`src/rtl/d_mem_lsu.sv`:
```
// d_mem_lsu: load/store initiator that splits core requests into word-aligned data-memory beats.
// Core side: req_valid/req_ready handshake with req_wr, req_size, req_signed, req_addr and req_wdata.
// The rsp_valid pulse carries rsp_rdata.
// Memory side: address, byteena, data, rden and wren are outputs; q is the read data returned 1 cycle after rden.
module d_mem_lsu (
  input  logic        clock,
  input  logic        rst,
  input  logic        req_valid,
  output logic        req_ready,
  input  logic        req_wr,
  input  logic [1:0]  req_size,
  input  logic        req_signed,
  input  logic [31:0] req_addr,
  input  logic [31:0] req_wdata,
  output logic        rsp_valid,
  output logic [31:0] rsp_rdata,
  output logic [31:0] address,
  output logic [3:0]  byteena,
  output logic [31:0] data,
  output logic        rden,
  output logic        wren,
  input  logic [31:0] q
);
  typedef enum logic [2:0] {IDLE, BEAT0, BEAT1, WAIT, RESP} state_t;
  state_t      state;
  logic        wr_r, sgn_r, split_r;
  logic [1:0]  size_r, off_r;
  logic [31:0] b1_addr, b1_data, lo;
  logic [3:0]  b1_be;
  logic [3:0]  m;
  logic [7:0]  mask8;
  logic [63:0] w64;
  logic [31:0] base, rd, ext;
  function automatic logic [31:0] lanes(input logic [3:0] b);
    return {{8{b[3]}}, {8{b[2]}}, {8{b[1]}}, {8{b[0]}}};
  endfunction
  always_comb begin
    m = req_size == 2'd0 ? 4'b0001 : req_size == 2'd1 ? 4'b0011 : 4'b1111;
    mask8 = {4'b0000, m} << req_addr[1:0];
    w64 = req_wr ? {32'b0, req_wdata} << {req_addr[1:0], 3'b000} : 64'b0;
    base = {req_addr[31:2], 2'b00};
    // beat-1 data is still in flight on q while WAIT runs, so the word pair is formed from q directly
    rd = 32'((split_r ? {q, lo} : {32'b0, q}) >> {off_r, 3'b000});
    ext = size_r == 2'd0 ? {{24{sgn_r & rd[7]}}, rd[7:0]} :
          size_r == 2'd1 ? {{16{sgn_r & rd[15]}}, rd[15:0]} : rd;
    req_ready = state == IDLE;
  end
  always_ff @(posedge clock or posedge rst) begin
    if (rst) begin
      state <= IDLE;
      {wr_r, sgn_r, split_r, size_r, off_r} <= '0;
      {b1_addr, b1_data, b1_be, lo} <= '0;
      {rsp_valid, rsp_rdata, address, byteena, data, rden, wren} <= '0;
    end else begin
      case (state)
        IDLE: if (req_valid) begin
          wr_r <= req_wr;
          sgn_r <= req_signed;
          size_r <= req_size;
          off_r <= req_addr[1:0];
          split_r <= |mask8[7:4];
          address <= base;
          byteena <= mask8[3:0];
          data <= w64[31:0] & lanes(mask8[3:0]);
          rden <= !req_wr;
          wren <= req_wr;
          b1_addr <= base + 32'd4;
          b1_be <= mask8[7:4];
          b1_data <= w64[63:32] & lanes(mask8[7:4]);
          state <= BEAT0;
        end
        BEAT0: if (split_r) begin
          address <= b1_addr;
          byteena <= b1_be;
          data <= b1_data;
          state <= BEAT1;
        end else begin
          {byteena, data, rden, wren} <= '0;
          state <= WAIT;
        end
        BEAT1: begin
          lo <= q;
          {byteena, data, rden, wren} <= '0;
          state <= WAIT;
        end
        WAIT: begin
          if (!split_r) lo <= q;
          rsp_valid <= 1'b1;
          rsp_rdata <= wr_r ? 32'b0 : ext;
          state <= RESP;
        end
        default: begin
          rsp_valid <= 1'b0;
          rsp_rdata <= 32'b0;
          state <= IDLE;
        end
      endcase
    end
  end
endmodule

```
`config.mk`:
```
export PLATFORM = ihp-sg13g2
export DESIGN_NAME = d_mem_lsu
export DESIGN_NICKNAME = d
export VERILOG_FILES = /design/src/rtl/d_mem_lsu.sv
export SDC_FILE = /design/constraint.sdc
export NUM_CORES = 1
export LEC_CHECK = 0
export BUFFER_PORTS_ARGS = -buffer_cell sg13g2_buf_4
export CORE_ASPECT_RATIO = 0.9
export CORE_MARGIN = 20
export CORE_UTILIZATION = 45
export DETAILED_ROUTE_END_ITERATION = 12
export MAX_ROUTING_LAYER = Metal4
export PLACE_DENSITY = 0.67
export RECOVER_POWER = 25
export SETUP_SLACK_MARGIN = 0.02
export SLEW_MARGIN = 10
export SYNTH_ARGS = -nofsm -noshare
export SYNTH_HDL_FRONTEND = slang
export SYNTH_SLANG_ARGS = --single-unit
```
`constraint.sdc`:
```
create_clock -name clock -period 4.4 [get_ports clock]
set_input_delay 0.22 -clock clock [delete_from_list [all_inputs] [get_ports clock]]
set_output_delay 0.22 -clock clock [all_outputs]
set_load 0.05 [all_outputs]
```
==> flow_metrics.tcl, run 1 <==
set metrics [dict create \
    setup_ws_ns 2.404 \
    rsz0062_at_grt "false" \
    wl_per_cell_um 33.53 \
    postSynthCellCount 1047 \
    routed_wl_um 44990 \
    grt_max_degree 17 \
    dp_slack_ns 2.405 \
    yosys.area.top_type "dfrbpq_1" \
    drv_fanout 1 \
    synth_xor_area_share_pct 2.145 \
    drtPass1Iterations 5 \
    area_growth_pct 23.75 \
    drc 0 \
    period_needed_ns 1.996 \
    whs_endpoint "sgn_r$_DFFE_PP0P_" \
    r2r_start "off_r[0]$_DFFE_PP0P_" \
    clkTransAtPathRegs_ns 0.03 \
    arrival_ns 2.25 \
    synth_comb_area_leader "multiplexers" \
    clockBufferDepth 3 \
    p_int_mw 6.113 \
    grtUsageTotal_pct 13.11 \
    htree_levels 5 \
    ctsResizeCount 0 \
    drive_above_1_share_pct 19.15 \
    r2r-end "rsp_rdata[18]$_DFFE_PP0N_" \
    dr_total_vias 8746 \
    fp.dieArea_sq_um 61950 \
    end_kind "flop" \
    antenna_found_initial 0 \
    p_switching_mw 2.710 \
    drt-vias-per-instance 6.517 \
    p_per_area_nw_per_um2 363.3 \
    dpl-instance-area_sq_um 22570 \
    max_freq_ghz 0.5010 \
    cts_setup_buffers 0 \
    worst_ep_required_time_ns 4.65 \
    synth_seq_cells 199 \
    n_antenna_cell 0 \
    grt_pass1_wl_um 68190 \
    synth_ff_type "dfrbpq_1" \
    finalSetupTns_ns 0 \
    path_class "flop to flop" \
    timing_hold_violations_final 0 \
    cts_hold_buf 0 \
    slew_headroom_pct 78.35 \
    grt_pass1_vias 9310 \
    worst_setup_path_start_kind "flop" \
    synth_compound_area_share_pct 10.99 \
    p_seq_share_pct 43.6 \
    critPathMaxFanout 8 \
    instances_no_fill 1342 \
    clk_latency_ns 0.39 \
    violations "max-fanout violations" \
    fin_skew_ns 0.02070 \
    synth-simple-area-share_pct 12.05 \
    ant_nets 0 \
    fillers 2194 \
    postLayoutCellArea_sq_um 24290 \
    core_sq_um 42380 \
    drv_cap 0 \
    min-delay-start "req_signed" \
    fin_crit_sh_pct 45.37 \
    io_buffers 204 \
    drt_iter0_drc 425 \
    p_leak_nw 1324 \
    worst_slew_pin_slew_ns 0.5429 \
    min_path_cells 3 \
    tap-cell-count 0 \
    clock-sinks 199 \
    die_h_um 238.1 \
    gp_congestion 0.7036 \
    die-width_um 260.2 \
    synth_top_area_share_pct 49.67 \
    yosysMostFrequentCell "dfrbpq_1" \
    metal2Wirelength_um 22370 \
    combPwrFrac_pct 37.8 \
    fin_total_pwr_mw 8.824 \
    start_util_pct 46.32 \
    swShare_pct 30.71 \
    hpwlAfterDp_um 35860 \
    synth_cell_type_count 32 \
    grt-ovfl-total 0 \
    multiInputGateArea_sq_um 8845 \
    yosys-top-cells-count "dfrbpq_1, mux2_1, nand2_1" \
    synth_area_sq_um 19630 \
    yosys_warnings 1 \
    synth_seq_area_share_pct 49.67 \
    ioPinCount 207 \
    outcome "complete, but fails checks" \
    slew_viol_final 0 \
    final_util_pct 57.32 \
    synth_area_leaders "dfrbpq_1, mux2_1, o21ai_1" \
    synthMuxAreaShare_pct 19.87 \
    wl_metal4_um 1149 \
    syn_avg_cell_area_sq_um 18.75 \
    dr_wl_metal3_um 21480 \
    cts_tree "done" \
    clock-root-buffer "buf_8" \
    r2r_cells 9 \
    whs_ns 0.02736 \
    rows 51 \
    numCtsBuffers 49 \
    peakVddDrop_uv 5436 \
    hold_path.class "input pin to flop" \
    worst-r2r-setup-slack_ns 2.40 \
    p_clk_share_pct 18.7 \
    post-place-cells 1275 \
    seq_area_sq_um 9749 \
    setup_viol 0 \
    nets 1440 \
]
-- layer usage --
metal   up-vias  GRT usage (%)  share of wire, %
Metal5        -              -                 0
Metal4        0        0.07643               2.6
Metal3      148          16.23                48
Metal2     4135          22.17                50
Metal1     4463              -                 -
-- power groups by stage --
stage | Sequential (mW) | Combinational, mW | Clock [mW]
floorplan | 4.34 | 1.86 | 0
global placement | 3.86 | 3.29 | 0
detailed placement | 3.87 | 3.33 | 0
CTS | 3.85 | 3.34 | 1.66
global route | 3.91 | 3.59 | 1.74
finish | 3.84 | 3.33 | 1.65
-- area by class of cell --
class | instances | area share, %
tie | 2 | 0.05975
clock buffer | 49 | 6.192
clock inverter | 7 | 0.1569
multi-input combinational | 725 | 36.41
timing repair buffer | 331 | 16.40
inverter | 29 | 0.6498
sequential | 199 | 40.13
-- state kept, by name, indices dropped and copies added, names as in the netlist, 3 cells and up --
register	flops
b1_data	24
data	32
rsp_rdata	32
b1_be	3
byteena	4
address	30
state	3
lo	32
b1_addr	30
-- kinds of logic after synthesis --
family / after synthesis
AND/OR/NAND/NOR: 280
AO/OA/AOI/OAI: 222
flip-flops: 199
multiplexers: 194
buffers and inverters: 122
XOR/XNOR: 29
other: 1
-- cells in the final DEF, fill, tap and decap left out, drive strengths merged, types with 2 or more instances in the layout --
| master | count |
|---|---|
| a21o | 8 |
| a21oi | 39 |
| a22oi | 64 |
| and2 | 31 |
| and3 | 7 |
| buf | 368 |
| dfrbpq | 199 |
| dlygate4sd3 | 11 |
| inv | 36 |
| mux2 | 175 |
| mux4 | 19 |
| nand2 | 125 |
| nand2b | 10 |
| nand3 | 24 |
| nand4 | 14 |
| nor2 | 26 |
| nor2b | 15 |
| nor3 | 19 |
| o21ai | 111 |
| or2 | 4 |
| tielo | 2 |
| xnor2 | 8 |
| xor2 | 21 |
-- critical path, stage by stage (launching register included) --
cell and delay (ns):
dfrbpq_1 0.24, buf_1 0.20, buf_1 0.28, buf_1 0.29, buf_1 0.27, mux4_1 0.31, a22oi_1 0.09, nor3_1 0.05
a21oi_1 0.08, nand2_1 0.06
-- how the worst max path moves through the flow --
stage | cells after the start | end | startpoint | slack, ns
final | 9 | rsp_rdata[18]$_DFFE_PP0N_ | off_r[0]$_DFFE_PP0P_ | 2.40
after global routing | 9 | address[13]$_DFFE_PP0P_ | state[2]$_DFFE_PP0P_ | 2.25
after CTS | 9 | address[14]$_DFFE_PP0P_ | state[2]$_DFFE_PP0P_ | 2.41
after detailed placement | 9 | address[14]$_DFFE_PP0P_ | state[2]$_DFFE_PP0P_ | 2.40
after global placement | 9 | address[13]$_DFFE_PP0P_ | state[2]$_DFFE_PP0P_ | 2.48
after floorplan | 1 | address[10]$_DFFE_PP0P_ | rst | 0.60
Power figures use the tool's default switching activity.
==> run 2, diff against run 1 <==
--- a/config.mk
+++ b/config.mk
@@ -11,7 +11,7 @@
 export CORE_UTILIZATION = 45
 export DETAILED_ROUTE_END_ITERATION = 12
 export MAX_ROUTING_LAYER = Metal4
-export PLACE_DENSITY = 0.67
+export PLACE_DENSITY = 0.7
 export RECOVER_POWER = 25
 export SETUP_SLACK_MARGIN = 0.02
 export SLEW_MARGIN = 10
==> constraint.sdc (replaced) <==
create_clock -name clock -period 1.8 [get_ports clock]
set_input_delay 0.09 -clock clock [delete_from_list [all_inputs] [get_ports clock]]
set_output_delay 0.09 -clock clock [all_outputs]
set_load 0.05 [all_outputs]
==> run 2 against run 1 <==
The run still ends with max-fanout violations unresolved. Critical endpoint is now b1_addr[16]$_DFFE_PP0P_. Clock skew fell by 0.014 ns. First-iteration DRC count rose by 26%. Count of clock-buffer cells in the layout did not move. Sequential share of layout area fell by 2.7 points. Worst hold slack got worse by 0.0085 ns. Non-clock buffer count rose by 120. Setup slack got worse by 2.3 ns. Critical path depth fell by 1. Global-route usage rose by 0.19 points.
==> flow_metrics.tcl, run 2 (synthesized netlist as in run 1, its figures left out) <==
set metrics [dict create \
    fp.dieArea_sq_um 61950 \
    fin_skew_ns 0.006886 \
    grt_max_degree 17 \
    end_kind "flop" \
    multiInputGateArea_sq_um 8849 \
    ant_nets 0 \
    worst-path-buf-inv 3 \
    cpLargestDelayFamily "buffers and inverters" \
    dp_slack_ns 0.2589 \
    critPathMaxFanout 6 \
    cts_tree "done" \
    final_cell_mix "buf_4, dfrbpq_1, mux2_1" \
    drive_above_1_share_pct 18.88 \
    cp_cell_sequence "dlygate4sd3_1 > buf_4 > nand4_1 > nor3_1 > nand3_1 > xor2_1 > dlygate4sd3_1 > o21ai_1" \
    peakVddDrop_uv 14680 \
    drt_iter0_drc 535 \
    r2r_start "state[0]$_DFFE_PP0P_" \
    violations "max-fanout violations" \
    seq_area_sq_um 9749 \
    fillers 2021 \
    routed_wl_um 46060 \
    dpl-instance-area_sq_um 22870 \
    r2r_cells 8 \
    drv_cap 0 \
    dr_total_vias 9279 \
    min_path_cells 4 \
    fin_total_pwr_mw 21.89 \
    grt_pass1_vias 9758 \
    max_freq_ghz 0.5850 \
    post-place-cells 1305 \
    top_regs "data (32), lo (32), rsp_rdata (32)" \
    drtPass1Iterations 4 \
    p_leak_nw 1261 \
    worst_ep_required_time_ns 2.05 \
    clk_latency_ns 0.38 \
    drc 0 \
    numCtsBuffers 49 \
    tap-cell-count 0 \
    clock-root-buffer "buf_8" \
    slowest_stage "dlygate4sd3_1" \
    grtUsageTotal_pct 13.30 \
    p_per_area_nw_per_um2 841.1 \
    nets 1560 \
    setup_viol 0 \
    grt-ovfl-total 0 \
    n_antenna_cell 0 \
    postLayoutCellArea_sq_um 26020 \
    whs_endpoint "b1_data[0]$_DFFE_PP0P_" \
    instances_no_fill 1462 \
    fin_crit_sh_pct 94.96 \
    die-width_um 260.2 \
    wl_metal4_um 1267 \
    ioPinCount 207 \
    grt_pass1_wl_um 69830 \
    final_util_pct 61.40 \
    wl_per_cell_um 31.50 \
    area_growth_pct 32.56 \
    slew_viol_final 0 \
    worst-r2r-setup-slack_ns 0.16 \
    whs_ns 0.01884 \
    period_needed_ns 1.709 \
    clockBufferDepth 3 \
    worst_setup_path_start_kind "input pin" \
    hold_path.class "input pin to flop" \
    arrival_ns 1.95 \
    antenna_found_initial 0 \
    htree_levels 5 \
    start_util_pct 46.32 \
    worst_slew_pin_slew_ns 0.5032 \
    clock-sinks 199 \
    timing_hold_violations_final 0 \
    path_class "input pin to flop" \
    dr_wl_metal3_um 20260 \
    drt-vias-per-instance 6.347 \
    slowest_delay_ns 0.40 \
    finalSetupTns_ns 0 \
    clkTransAtPathRegs_ns 0.03 \
    core_sq_um 42380 \
    critPathMostFrequentCell "dlygate4sd3_1" \
    outcome "complete, but fails checks" \
    io_buffers 204 \
    drv_fanout 1 \
    final_common_cell "buf_4" \
    rows 51 \
    slew_headroom_pct 79.93 \
    gp_congestion 0.6958 \
    rsz0062_at_grt "false" \
    min-delay-start "req_valid" \
    hpwlAfterDp_um 35190 \
    die_h_um 238.1 \
    setup_ws_ns 0.09065 \
    r2r-end "b1_addr[23]$_DFFE_PP0P_" \
    metal2Wirelength_um 24530 \
]
==> run 2: cell count changes in the layout (fill, tap and decap cells not counted) <==
cell,previous run,this run
dlygate4sd3_1,11,99
buf_8,33,34
nand2_2,0,1
buf_4,203,205
buf_2,0,15
buf_1,116,130
nand2_1,125,124
==> run 2: per-layer routing <==
metal / part of all wire (%) / track usage [%]
Metal4: 2.8 / 0.2362
Metal2: 53 / 23.87
Metal5: 0 / -
Metal3: 44 / 15.25
==> run 2: repair_timing <==
| action | 4_1_cts | 5_1_grt |
|---|---|---|
| resized for setup | 0 | 1 |
| hold buffers | 98 | 1 |
| setup buffers | 0 | 2 |
| endpoints found under the setup margin | 0 | 4 |
| hold endpoints to repair | 102 | 1 |
==> run 2: worst max-delay path by stage <==
| stage | startpoint | endpoint | slack, ns | depth (start not counted) |
|---|---|---|---|---|
| after floorplan | state[0]$_DFFE_PP0P_ | address[2]$_DFFE_PP0P_ | 0.08 | 8 |
| after global placement | req_addr[2] | b1_addr[31]$_DFFE_PP0P_ | 0.31 | 6 |
| after detailed placement | req_addr[2] | b1_addr[31]$_DFFE_PP0P_ | 0.26 | 6 |
| after CTS | req_addr[2] | b1_addr[27]$_DFFE_PP0P_ | 0.03 | 8 |
| after global routing | req_addr[2] | b1_addr[16]$_DFFE_PP0P_ | 0.02 | 8 |
| final | req_addr[2] | b1_addr[16]$_DFFE_PP0P_ | 0.09 | 8 |
==> run 2: report_power, final <==
part	total [mW]	switching (mW)	internal [mW]
clock	4.02	1.37	2.65
sequential	9.38	0.783	8.60
combinational	8.49	4.55	3.94
==> run 2: layout make-up <==
| class | count | share of cell area (%) |
|---|---|---|
| tie cells | 2 | 0.05578 |
| clock buffers | 49 | 5.780 |
| flip-flops and latches | 199 | 37.46 |
| multi-input cells | 725 | 34.01 |
| inverters | 29 | 0.6066 |
| clock inverters | 7 | 0.1464 |
| repair buffers | 451 | 21.94 |
==> run 2: worst register-to-register path: stages (launching register included) <==
cell and delay [ns]:
dfrbpq_1 0.24, nor3_1 0.23, nand2_2 0.17, buf_4 0.13
buf_1 0.11, buf_1 0.15, nand2_1 0.06, o21ai_1 0.05
dlygate4sd3_1 0.39
